===== config.mk =====
export PLATFORM = ihp-sg13g2
export DESIGN_NAME = clk_gate_ctrl
export DESIGN_NICKNAME = d
export VERILOG_FILES = /design/src/rtl/clk_gate_ctrl.sv
export SDC_FILE = /design/constraint.sdc
export NUM_CORES = 1
export LEC_CHECK = 0
export ABC_AREA = 1
export BUFFER_PORTS_ARGS = -buffer_cell sg13g2_buf_2
export CAP_MARGIN = 10
export CORE_AREA = 24 24 87 90
export CTS_CLUSTER_DIAMETER = 40
export DETAILED_ROUTE_END_ITERATION = 7
export DIE_AREA = 0 0 111 114
export HOLD_SLACK_MARGIN = 0.05
export PLACE_DENSITY = 0.79
export SLEW_MARGIN = 20
export SYNTH_ARGS = -nofsm -noshare
export SYNTH_HDL_FRONTEND = slang
export SYNTH_SLANG_ARGS = --single-unit

===== constraint.sdc =====
create_clock -name clk -period 1.4 [get_ports clk]
set_input_delay 0.42 -clock clk [delete_from_list [all_inputs] [get_ports clk]]
set_output_delay 0.42 -clock clk [all_outputs]
set_load 0.005 [all_outputs]

===== src/rtl/clk_gate_ctrl.sv =====
// Gate-enable controller for one gated clock domain: merges client wake requests,
// acks after a settle time, re-gates after an idle timeout and counts gate-off events.
module clk_gate_ctrl #(
  parameter int NUM_REQ  = 4,
  parameter int WAKE_CYC = 2,
  parameter int IDLE_CYC = 8,
  parameter int CNT_W    = $clog2(((WAKE_CYC > IDLE_CYC) ? WAKE_CYC : IDLE_CYC) + 1)
) (
  input  logic               clk,
  input  logic               rst,
  input  logic [NUM_REQ-1:0] req,
  input  logic               force_on,
  output logic [NUM_REQ-1:0] ack,
  output logic               gate_en,
  output logic [1:0]         state,
  output logic [7:0]         gate_off_cnt
);

  // req/ack is a level handshake: a client holds req high for as long as it needs
  // the clock; ack is high only while that client's req is high and the domain is ON.
  typedef enum logic [1:0] {
    S_OFF  = 2'b00,
    S_WAKE = 2'b01,
    S_ON   = 2'b10,
    S_IDLE = 2'b11
  } state_t;

  state_t             state_q, state_d;
  logic [CNT_W-1:0]   cnt_q, cnt_d;
  logic               gate_en_q, gate_en_d;
  logic [NUM_REQ-1:0] ack_q, ack_d;
  logic [7:0]         gate_off_cnt_q, gate_off_cnt_d;
  logic               any_req;

  assign any_req = (|req) | force_on;

  always_comb begin
    state_d        = state_q;
    cnt_d          = cnt_q;
    gate_off_cnt_d = gate_off_cnt_q;
    case (state_q)
      S_OFF: begin
        if (any_req) begin
          state_d = S_WAKE;
          cnt_d   = CNT_W'(WAKE_CYC - 1);
        end
      end
      S_WAKE: begin
        // A dropped request does not abort the wake; we always pass through ON.
        if (cnt_q == '0) state_d = S_ON;
        else             cnt_d   = cnt_q - CNT_W'(1);
      end
      S_ON: begin
        if (!any_req) begin
          state_d = S_IDLE;
          cnt_d   = CNT_W'(IDLE_CYC - 1);
        end
      end
      S_IDLE: begin
        // The clock never stopped, so a request here returns to ON with no settle time.
        if (any_req) begin
          state_d = S_ON;
        end else if (cnt_q == '0) begin
          state_d = S_OFF;
          if (gate_off_cnt_q != 8'hFF) gate_off_cnt_d = gate_off_cnt_q + 8'd1;
        end else begin
          cnt_d = cnt_q - CNT_W'(1);
        end
      end
      default: state_d = S_OFF;
    endcase
    gate_en_d = (state_d != S_OFF);
    ack_d     = req & {NUM_REQ{state_d == S_ON}};
  end

  // gate_en comes straight from a flop so the latch cell never sees a glitch.
  always_ff @(posedge clk or posedge rst) begin
    if (rst) begin
      state_q        <= S_OFF;
      cnt_q          <= '0;
      gate_en_q      <= 1'b0;
      ack_q          <= '0;
      gate_off_cnt_q <= 8'd0;
    end else begin
      state_q        <= state_d;
      cnt_q          <= cnt_d;
      gate_en_q      <= gate_en_d;
      ack_q          <= ack_d;
      gate_off_cnt_q <= gate_off_cnt_d;
    end
  end

  assign ack          = ack_q;
  assign gate_en      = gate_en_q;
  assign state        = state_q;
  assign gate_off_cnt = gate_off_cnt_q;

endmodule


==> results of run 1 <==
-- logic make-up after synthesis --
group           count (synthesis)
compound gates                  8
flops                          19
buf+inv                        13
simple gates                   66
xor+xnor                        4
-- sequential cells by signal, summed over array words and instances, names as in the netlist --
register	flops
gate_off_cnt	8
ack	4
cnt_q	4
gate_en	1
state	2
-- through the flow --
stage	instances	utilization (%)	setup WS, ns	hold WS [ns]	power, uW
finish	142	51.8	0.271	0.280	1070
detailed placement	136	50.5	0.0843	0.266	899
global route	142	51.8	0.119	0.299	1110
floorplan	110	-	0.218	0.248	867
global placement	136	50.5	0.113	0.259	893
CTS	142	51.8	0.262	0.282	1080
-- worst min path at each step --
stage          startpoint  slack [ns]        to
2_1_floorplan    cnt_q[3]        0.25  cnt_q[3]
3_3_place_gp     cnt_q[3]        0.26  cnt_q[3]
3_5_place_dp     cnt_q[3]        0.27  cnt_q[3]
4_1_cts          cnt_q[3]        0.28  cnt_q[3]
5_1_grt          cnt_q[3]        0.30  cnt_q[3]
6_report         cnt_q[3]        0.28  cnt_q[3]
-- worst reg2reg max path, stage delays in order, from the launching register on --
cell	delay [ns]
dfrbpq_1	0.24
nand2_2	0.11
nor3_2	0.17
nand4_1	0.25
buf_1	0.14
nand3_1	0.05
nand2_1	0.05
-- cells in the final DEF, fill, tap and decap left out --
| cell | netlist | routed |
|---|---|---|
| nor3_1 | 3 | 3 |
| o21ai_1 | 6 | 6 |
| nand2b_1 | 1 | 1 |
| xnor2_1 | 2 | 2 |
| dfrbpq_1 | 19 | 19 |
| nor2_2 | 3 | 3 |
| nand4_1 | 2 | 2 |
| nor3_2 | 1 | 1 |
| a21oi_1 | 2 | 2 |
| buf_2 | 0 | 28 |
| xor2_1 | 2 | 2 |
| buf_1 | 0 | 3 |
| nand3_1 | 8 | 8 |
| nand3b_1 | 1 | 1 |
| nand2b_2 | 1 | 1 |
| inv_1 | 13 | 14 |
| nand2_1 | 34 | 34 |
| nor2_1 | 5 | 5 |
| nand2_2 | 2 | 2 |
| nor2b_1 | 5 | 5 |
-- cell type report --
type                       instances  share of cell area [%]
clock buffer                       5                    2.30
clock inverter                     1                   0.276
inverter                          13                    3.59
multi-input combinational         78                    34.9
sequential                        19                    47.2
timing repair buffer              26                    11.7
-- power breakdown --
group	internal (uW)	switching [uW]	total, uW
clock	73.2	112	185
sequential	773	23.1	796
combinational	44.5	47.2	91.7
total	890	182	1070
-- metal layers --
metal | vias to the layer above | track usage [%] | part of all wire, %
Metal1 | 428 | - | -
Metal4 | 0 | 0 | 1.5
Metal3 | 14 | 5.85 | 45
Metal2 | 346 | 8.68 | 53
Metal5 | - | 0 | 0
==> impl_metrics.csv, run 1 <==
group,metric,value,unit
routing,vias,788,
critical_path,cp-startpoint,"req[0]",
critical_path,crit_path_cell_trace,"buf_2, nor3_1, nand3_1, nor2_2, buf_2, a21oi_1, nor2_1",
final_layout,n_fill_cell,222,
placed_design,place_area,1920,um2
clock_tree,clk_latency,0.18,ns
routing,wl_metal4,45,um
global_route,grt_max_degree,9,
synth,ys_ff_latch,19,
critical_path,crit_type,"input pin to flip-flop",
clock_tree,cts.sinks,19,
final_layout,syn_to_final_growth,16.6,%
critical_path,cp_slowest_stage_delay,0.17,ns
timing,fmax,886,MHz
floorplanning,die_h,114,um
synth,synthSimpleGateAreaFrac,33.0,%
timing,finalCritPeriodShare,80.6,%
synth,synth_most_common_cell,"nand2_1",
routing,routed_wl,3100,um
critical_path,critPathMaxFanout,7,
critical_path,worstSetupEndpointType,"flip-flop",
floorplanning,die-area,12700,um2
synth,synthCells,110,
synth,netlist_area,1690,um2
clock_tree,clk_path_buf_depth,2,
floorplanning,coreArea,3800,um2
clock_tree,root_buffer,"buf_2",
critical_path,r2r_slack,0.27,ns
outcome,status,"finished clean",
clock_tree,cts_resized,0,
timing,fin_skew,0.00495,ns
synth,synth-compound-area-share,4.30,%
routing,drc,0,
critical_path,r2r_start,"gate_off_cnt[0]",
critical_path,path_depth,7,
routing,wl_per_cell,21.8,um
routing,viasPerCell,5.55,
clock_tree,ctsHoldBuffers,0,
placed_design,place.gp.congestion,0.530,
floorplanning,boundaryPins,22,
routing,metal2_length,1640,um
final_layout,n_antenna_cell,0,
timing,maxSlewHeadroom,90.7,%
timing,slew_violations,0,
synth,ys_top_cells_by_area,"dfrbpq_1 (55%), nand2_1 (15%), nand3_1 (4.3%)",
synth,yosysWarnings,1,
critical_path,r2r-end,"gate_off_cnt[1]",
placed_design,port_buffers,21,
power_and_ir_drop,power_leakage,0.123,uW
placed_design,dp_hpwl,2500,um
timing,worstMarginPinSlew,0.232,ns
clock_tree,cts_buffers,5,
critical_path,critPathSlowestCell,"nor2_2",
routing,first_pass_iters,4,
floorplanning,start_util,44.4,%
synth,synth_fp_nets,117,
synth,synth-main-ff-cell,"dfrbpq_1",
synth,yosys-top-cells-count,"nand2_1 (34), dfrbpq_1 (19), inv_1 (13), nand3_1 (8), o21ai_1 (6)",
synth,syn_area_per_cell,15.4,um2
final_layout,drive_above_1_share,24.6,%
final_layout,postLayoutCellArea,1970,um2
timing,rsz0062_at_grt,"false",
critical_path,path_buf_inv,2,
critical_path,start_kind,"input pin",
synth,synth.lib_cells_used.distinct,18,
final_layout,ff_latch_area,931,um2
final_layout,num-nets-final,150,
timing,final.setup.tns,0,ns
synth,synth.area.mux_share,0,%
floorplanning,die_w,111,um
critical_path,worstSetupEndpoint,"gate_off_cnt[6]",
critical_path,crit_top_cell,"buf_2",
routing,ant_nets,0,
global_route,grt_usage,3.54,%
synth,synth_seq_area_share,55.1,%
power_and_ir_drop,powerDensity,544,nW/um2
synth,synthXorXnorAreaFrac,3.44,%
critical_path,r2r_cells,6,
critical_path,crit_arrival,1.19,ns
global_route,grt_pass1_vias,819,
clock_tree,cts_setup_buffers,0,
global_route,grt_pass1_wl,4860,um
clock_tree,cts_tree,"built",
final_layout,multi_input_area,688,um2
min_path,worstHoldPathCells,2,
routing,drt_iter0_markers,82,
global_route,grt.overflow.total,0,
timing,hold_viol_final,0,
synth,synth_comb_area_leader,"simple AND/OR/NAND/NOR gates",
routing,wl_metal3,1410,um
critical_path,path_delay_family,"simple AND/OR/NAND/NOR gates",
floorplanning,fp-row-count,16,
synth,synth_top_area_cell,"dfrbpq_1",
power_and_ir_drop,peakVddDrop,6.98,mV
global_route,antenna_found_initial,0,
run,maxCapViolCount,0,
timing,post-route-min-period,1.13,ns
critical_path,cp.required,1.46,ns
clock_tree,cts_max_level,2,
synth,synth_top_area_share,55.1,%
clock_tree,clk_pin_slew_worst_paths,0.06,ns
floorplanning,tap_cells,0,
min_path,min_path_type,"flip-flop to flip-flop",
timing,setup_viol,0,
timing,drv_fanout,0,
No activity file was read; power rests on OpenSTA's default activity.
==> run 2: changes to the inputs <==
- PLACE_DENSITY: 0.79 -> 0.81
- clock period: 1.4 -> 1 ns (I/O delays scaled with it)
==> run 2 against run 1 <==
Effect of this change:
- final cell count grew 20%
- worst hold slack lost 0.011 ns
- count of clock-buffer cells in the layout is the same
- clock skew grew 0.0054 ns
- global-route usage grew 0.14 points
- wire length grew 21%
- core utilization grew 7.4 points
- die area is the same
- cell area grew 14%
- non-clock buffer count grew 28
- critical endpoint is now gate_off_cnt[3]
- largest cell class unchanged
==> impl_metrics.csv, run 2 (synthesized netlist as in run 1, its figures left out) <==
group,metric,value,unit
outcome,status,"finished clean",
global_route,grt_usage,3.68,%
clock_tree,cts_max_level,2,
power_and_ir_drop,power_leakage,0.108,uW
global_route,antenna_found_initial,0,
timing,fmax,1020,MHz
final_layout,syn_to_final_growth,33.3,%
floorplanning,die-area,12700,um2
placed_design,port_buffers,21,
critical_path,crit_arrival,1.06,ns
placed_design,place.gp.congestion,0.542,
routing,drt_iter0_markers,78,
final_layout,finish.utilization,59.2,%
floorplanning,fp-row-count,16,
run,maxCapViolCount,0,
routing,first_pass_iters,4,
timing,maxSlewHeadroom,91.8,%
critical_path,r2r_cells,8,
clock_tree,root_buffer,"buf_2",
routing,wl_metal4,160,um
routing,routed_wl,3730,um
critical_path,critPathMaxFanout,5,
floorplanning,tap_cells,0,
routing,drc,0,
final_layout,multi_input_area,711,um2
global_route,grt_pass1_vias,802,
routing,vias,917,
final_layout,n_fill_cell,209,
final_layout,num-nets-final,178,
timing,worstMarginPinSlew,0.206,ns
critical_path,crit_type,"flip-flop to flip-flop",
timing,fin_skew,0.0103,ns
routing,wl_per_cell,22.0,um
critical_path,crit_top_cell,"nor2_2",
critical_path,critPathSlowestCell,"dfrbpq_2",
clock_tree,clk_latency,0.20,ns
final_layout,largest_reg_flops,8,
timing,setup_viol,0,
floorplanning,boundaryPins,22,
floorplanning,coreArea,3800,um2
final_layout,mostFrequentLayoutCell,"nand2_1",
timing,rsz0062_at_grt,"true",
min_path,worstHoldPathCells,2,
clock_tree,clk_pin_slew_worst_paths,0.06,ns
final_layout,postLayoutCellArea,2250,um2
placed_design,place_area,2040,um2
floorplanning,start_util,44.4,%
min_path,min_path_type,"input pin to flip-flop",
global_route,grt_pass1_wl,5030,um
clock_tree,cts_buffers,5,
timing,hold_viol_final,0,
floorplanning,die_h,114,um
final_layout,final_cell_mix,"nand2_1 (33), buf_2 (31), buf_1 (26), inv_1 (12), dfrbpq_1 (12)",
placed_design,dp_hpwl,2500,um
final_layout,n_antenna_cell,0,
power_and_ir_drop,peakVddDrop,12.4,mV
timing,holdWs,0.269,ns
final_layout,drive_above_1_share,31.2,%
critical_path,worstSetupEndpointType,"flip-flop",
routing,ant_nets,0,
global_route,grt_max_degree,9,
critical_path,crit_path_cell_trace,"nor2_2, nand2b_2, nor2_2, inv_2, nor2_2, buf_2, nand3_1, nand2_1",
clock_tree,cts.sinks,19,
timing,drv_fanout,0,
clock_tree,cts_tree,"built",
critical_path,cp.required,1.07,ns
timing,slew_violations,0,
clock_tree,clk_path_buf_depth,2,
global_route,grt.overflow.total,0,
power_and_ir_drop,powerDensity,693,nW/um2
critical_path,start_kind,"flip-flop",
timing,finalCritPeriodShare,98.3,%
timing,post-route-min-period,0.983,ns
critical_path,cp_slowest_stage_delay,0.20,ns
routing,wl_metal3,1530,um
routing,viasPerCell,5.39,
floorplanning,die_w,111,um
routing,metal2_length,2040,um
final_layout,ff_latch_area,943,um2
clock_tree,ctsHoldBuffers,0,
run 2: path summary, 6_finish.rpt:
kind                          start              end  slack [ns]
hold reg to reg            cnt_q[3]         cnt_q[3]        0.28
setup reg to reg           cnt_q[1]  gate_off_cnt[3]        0.02
max in group asynchronous       rst  gate_off_cnt[1]        0.44
setup / recovery           cnt_q[1]  gate_off_cnt[3]        0.02
hold / removal               req[3]           ack[3]        0.27
min in group asynchronous       rst         cnt_q[3]        0.42
run 2: what timing repair did:
| action | CTS | global route |
|---|---|---|
| setup buffers | 0 | 17 |
| gates resized for setup | 0 | 14 |
| setup endpoints to repair | 0 | 12 |
run 2: critical path, delay by kind of cell, from the launching register on:
kind	cells	cell delay, ns
flip-flops	1	0.20
buffers and inverters	2	0.16
AND/OR/NAND/NOR	6	0.50
run 2: per-stage QoR:
stage / cells / worst slack, ns / setup TNS (ns) / total power (uW)
after floorplan: 110 / -0.0110 / -0.0638 / 1210
after global placement: 147 / -0.0948 / -0.785 / 1270
after detailed placement: 147 / -0.139 / -1.16 / 1280
after CTS: 153 / 0.00656 / 0 / 1540
after global routing: 170 / -0.0769 / -0.387 / 1620
final: 170 / 0.0168 / 0 / 1560
run 2: report_power, final:
| part | internal [uW] | switching, uW | total [uW] |
|---|---|---|---|
| logic | 90.5 | 86.1 | 177 |
| clock network | 103 | 169 | 272 |
| registers | 1090 | 26.6 | 1110 |
run 2: cell type report:
class / count / area share (%)
Clock buffer: 5 / 2.01
Clock inverter: 1 / 0.242
Inverter: 13 / 3.30
Multi-Input combinational cell: 78 / 31.6
Sequential cell: 19 / 41.9
Timing Repair Buffer: 54 / 21.0
run 2: metal layers:
metal	part of all wire [%]	vias up	track usage, %
Metal5	0	-	0
Metal4	4.3	0	0
Metal3	41	22	5.85
Metal2	55	412	9.33
Metal1	-	483	-
==> run 3: changes to the inputs <==
- GPL_ROUTABILITY_DRIVEN: unset -> 0
- PLACE_DENSITY: 0.81 -> 0.79
- clock period: 1 -> 1.1 ns (I/O delays scaled with it)
==> run 3 against run 2 <==
Effect of this change:
- critical path depth unchanged
- wire length down 18%
- highest routed layer unchanged
- critical endpoint is now gate_off_cnt[0]
- sequential share of layout area up 3.4 points
==> impl_metrics.csv, run 3 (synthesized netlist as in run 1, its figures left out) <==
group,metric,value,unit
outcome,status,"finished clean",
clock_tree,ctsHoldBuffers,0,
routing,viasPerCell,5.32,
clock_tree,cts_max_level,2,
clock_tree,cts_buffers,5,
routing,ant_nets,0,
final_layout,finish.utilization,54.2,%
clock_tree,clk_path_buf_depth,2,
routing,wl_per_cell,20.3,um
floorplanning,boundaryPins,22,
critical_path,critPathMaxFanout,7,
final_layout,ff_latch_area,934,um2
power_and_ir_drop,power_leakage,0.118,uW
power_and_ir_drop,powerDensity,667,nW/um2
clock_tree,root_buffer,"buf_2",
critical_path,start_kind,"flip-flop",
clock_tree,clk_pin_slew_worst_paths,0.06,ns
floorplanning,die_h,114,um
global_route,antenna_found_initial,0,
clock_tree,cts_tree,"built",
final_layout,multi_input_area,688,um2
routing,routed_wl,3070,um
timing,maxSlewHeadroom,92.6,%
critical_path,worstSetupEndpointType,"flip-flop",
floorplanning,die_w,111,um
timing,fin_ws,0.0646,ns
floorplanning,fp-row-count,16,
timing,fin_skew,0.00669,ns
routing,drc,0,
final_layout,drive_above_1_share,25.8,%
routing,drt_iter0_markers,82,
timing,rsz0062_at_grt,"false",
global_route,grt_pass1_wl,4900,um
floorplanning,coreArea,3800,um2
critical_path,crit_type,"flip-flop to flip-flop",
final_layout,mostFrequentLayoutCell,"nand2_1",
routing,first_pass_iters,4,
floorplanning,start_util,44.4,%
global_route,grt_max_degree,9,
min_path,min_path_type,"flip-flop to flip-flop",
global_route,grt_usage,3.66,%
placed_design,dp_hpwl,2440,um
timing,post-route-min-period,1.04,ns
critical_path,crit_arrival,1.10,ns
timing,drv_fanout,0,
timing,fmax,966,MHz
power_and_ir_drop,peakVddDrop,7.60,mV
floorplanning,tap_cells,0,
final_layout,n_antenna_cell,0,
global_route,grt_pass1_vias,823,
clock_tree,cts.sinks,19,
final_layout,syn_to_final_growth,22.1,%
placed_design,port_buffers,21,
critical_path,cp.required,1.16,ns
run,maxCapViolCount,0,
final_layout,n_fill_cell,217,
timing,worstMarginPinSlew,0.186,ns
timing,finalCritPeriodShare,94.1,%
final_layout,final_cell_mix,"nand2_1 (34), buf_2 (27), dfrbpq_1 (17), inv_1 (13), buf_1 (11)",
timing,hold_viol_final,0,
timing,setup_viol,0,
final_layout,num-nets-final,159,
placed_design,dp_slack,-0.0916,ns
final_layout,largest_reg_flops,8,
floorplanning,die-area,12700,um2
timing,slew_violations,0,
clock_tree,clk_latency,0.19,ns
routing,vias,804,
global_route,grt.overflow.total,0,
## run 3: changes by cell type in the layout (fill, tap and decap cells not counted), moves of 2 or more
cell,change
dfrbpq_2,-5
buf_2,-4
buf_1,-15
nor3_2,-2
dfrbpq_1,+5
nor3_1,+2
## run 3: worst paths after layout
kind                            startpoint  slack, ns               to  cells past startpoint
worst max-delay path              cnt_q[0]       0.06  gate_off_cnt[0]                      8
worst min-delay path              cnt_q[3]       0.28         cnt_q[3]                      2
worst max register to register    cnt_q[0]       0.06  gate_off_cnt[0]                      8
worst min register to register    cnt_q[3]       0.28         cnt_q[3]                      2
max in group asynchronous              rst       0.43  gate_off_cnt[6]                      3
min in group asynchronous              rst       0.50  gate_off_cnt[4]                      2
## run 3: where the power goes
part / internal, uW / switching [uW] / total [uW]
sequential: 986 / 28.9 / 1020
combinational: 59.9 / 63.3 / 123
clock: 93.1 / 144 / 237
total: 1140 / 236 / 1380
## run 3: timing repair
item	in CTS	in global routing
resized for setup	0	3
hold endpoints to repair	0	0
endpoints found under the setup margin	0	7
setup buffers	0	2
## run 3: metal layers
metal / wire length (um) / part of all wire, % / global-route usage, % / vias to the layer above
Metal5: 0 / 0 / 0 / -
Metal4: 51 / 1.7 / 0 / 0
Metal3: 1380 / 45 / 5.91 / 8
Metal2: 1630 / 53 / 9.18 / 354
Metal1: - / - / - / 442
## run 3: stage by stage
stage          power [uW]  area, um2  std cells  hold WS [ns]  TNS, ns
3_5_place_dp         1150       1990        143         0.268   -0.613
6_report             1380       2060        151         0.284        0
3_3_place_gp         1140       1990        143         0.260   -0.229
2_1_floorplan        1100       1690        110         0.248        0
5_1_grt              1440       2060        151         0.269        0
4_1_cts              1380       2040        149         0.284        0
## run 3: cell type report
cell class | instances | area share, %
clock inverter | 1 | 0.264
timing repair buffer | 35 | 15.4
inverter | 13 | 3.52
sequential | 19 | 45.3
clock buffer | 5 | 2.20
multi-input combinational | 78 | 33.3
## run 3: critical path, stage by stage, from the launching register on
cell,delay [ns]
dfrbpq_2,0.21
nor2_2,0.10
nand2b_2,0.09
nor2_2,0.09
inv_2,0.05
nor2_2,0.10
buf_8,0.11
nand3_1,0.09
nand2_1,0.06
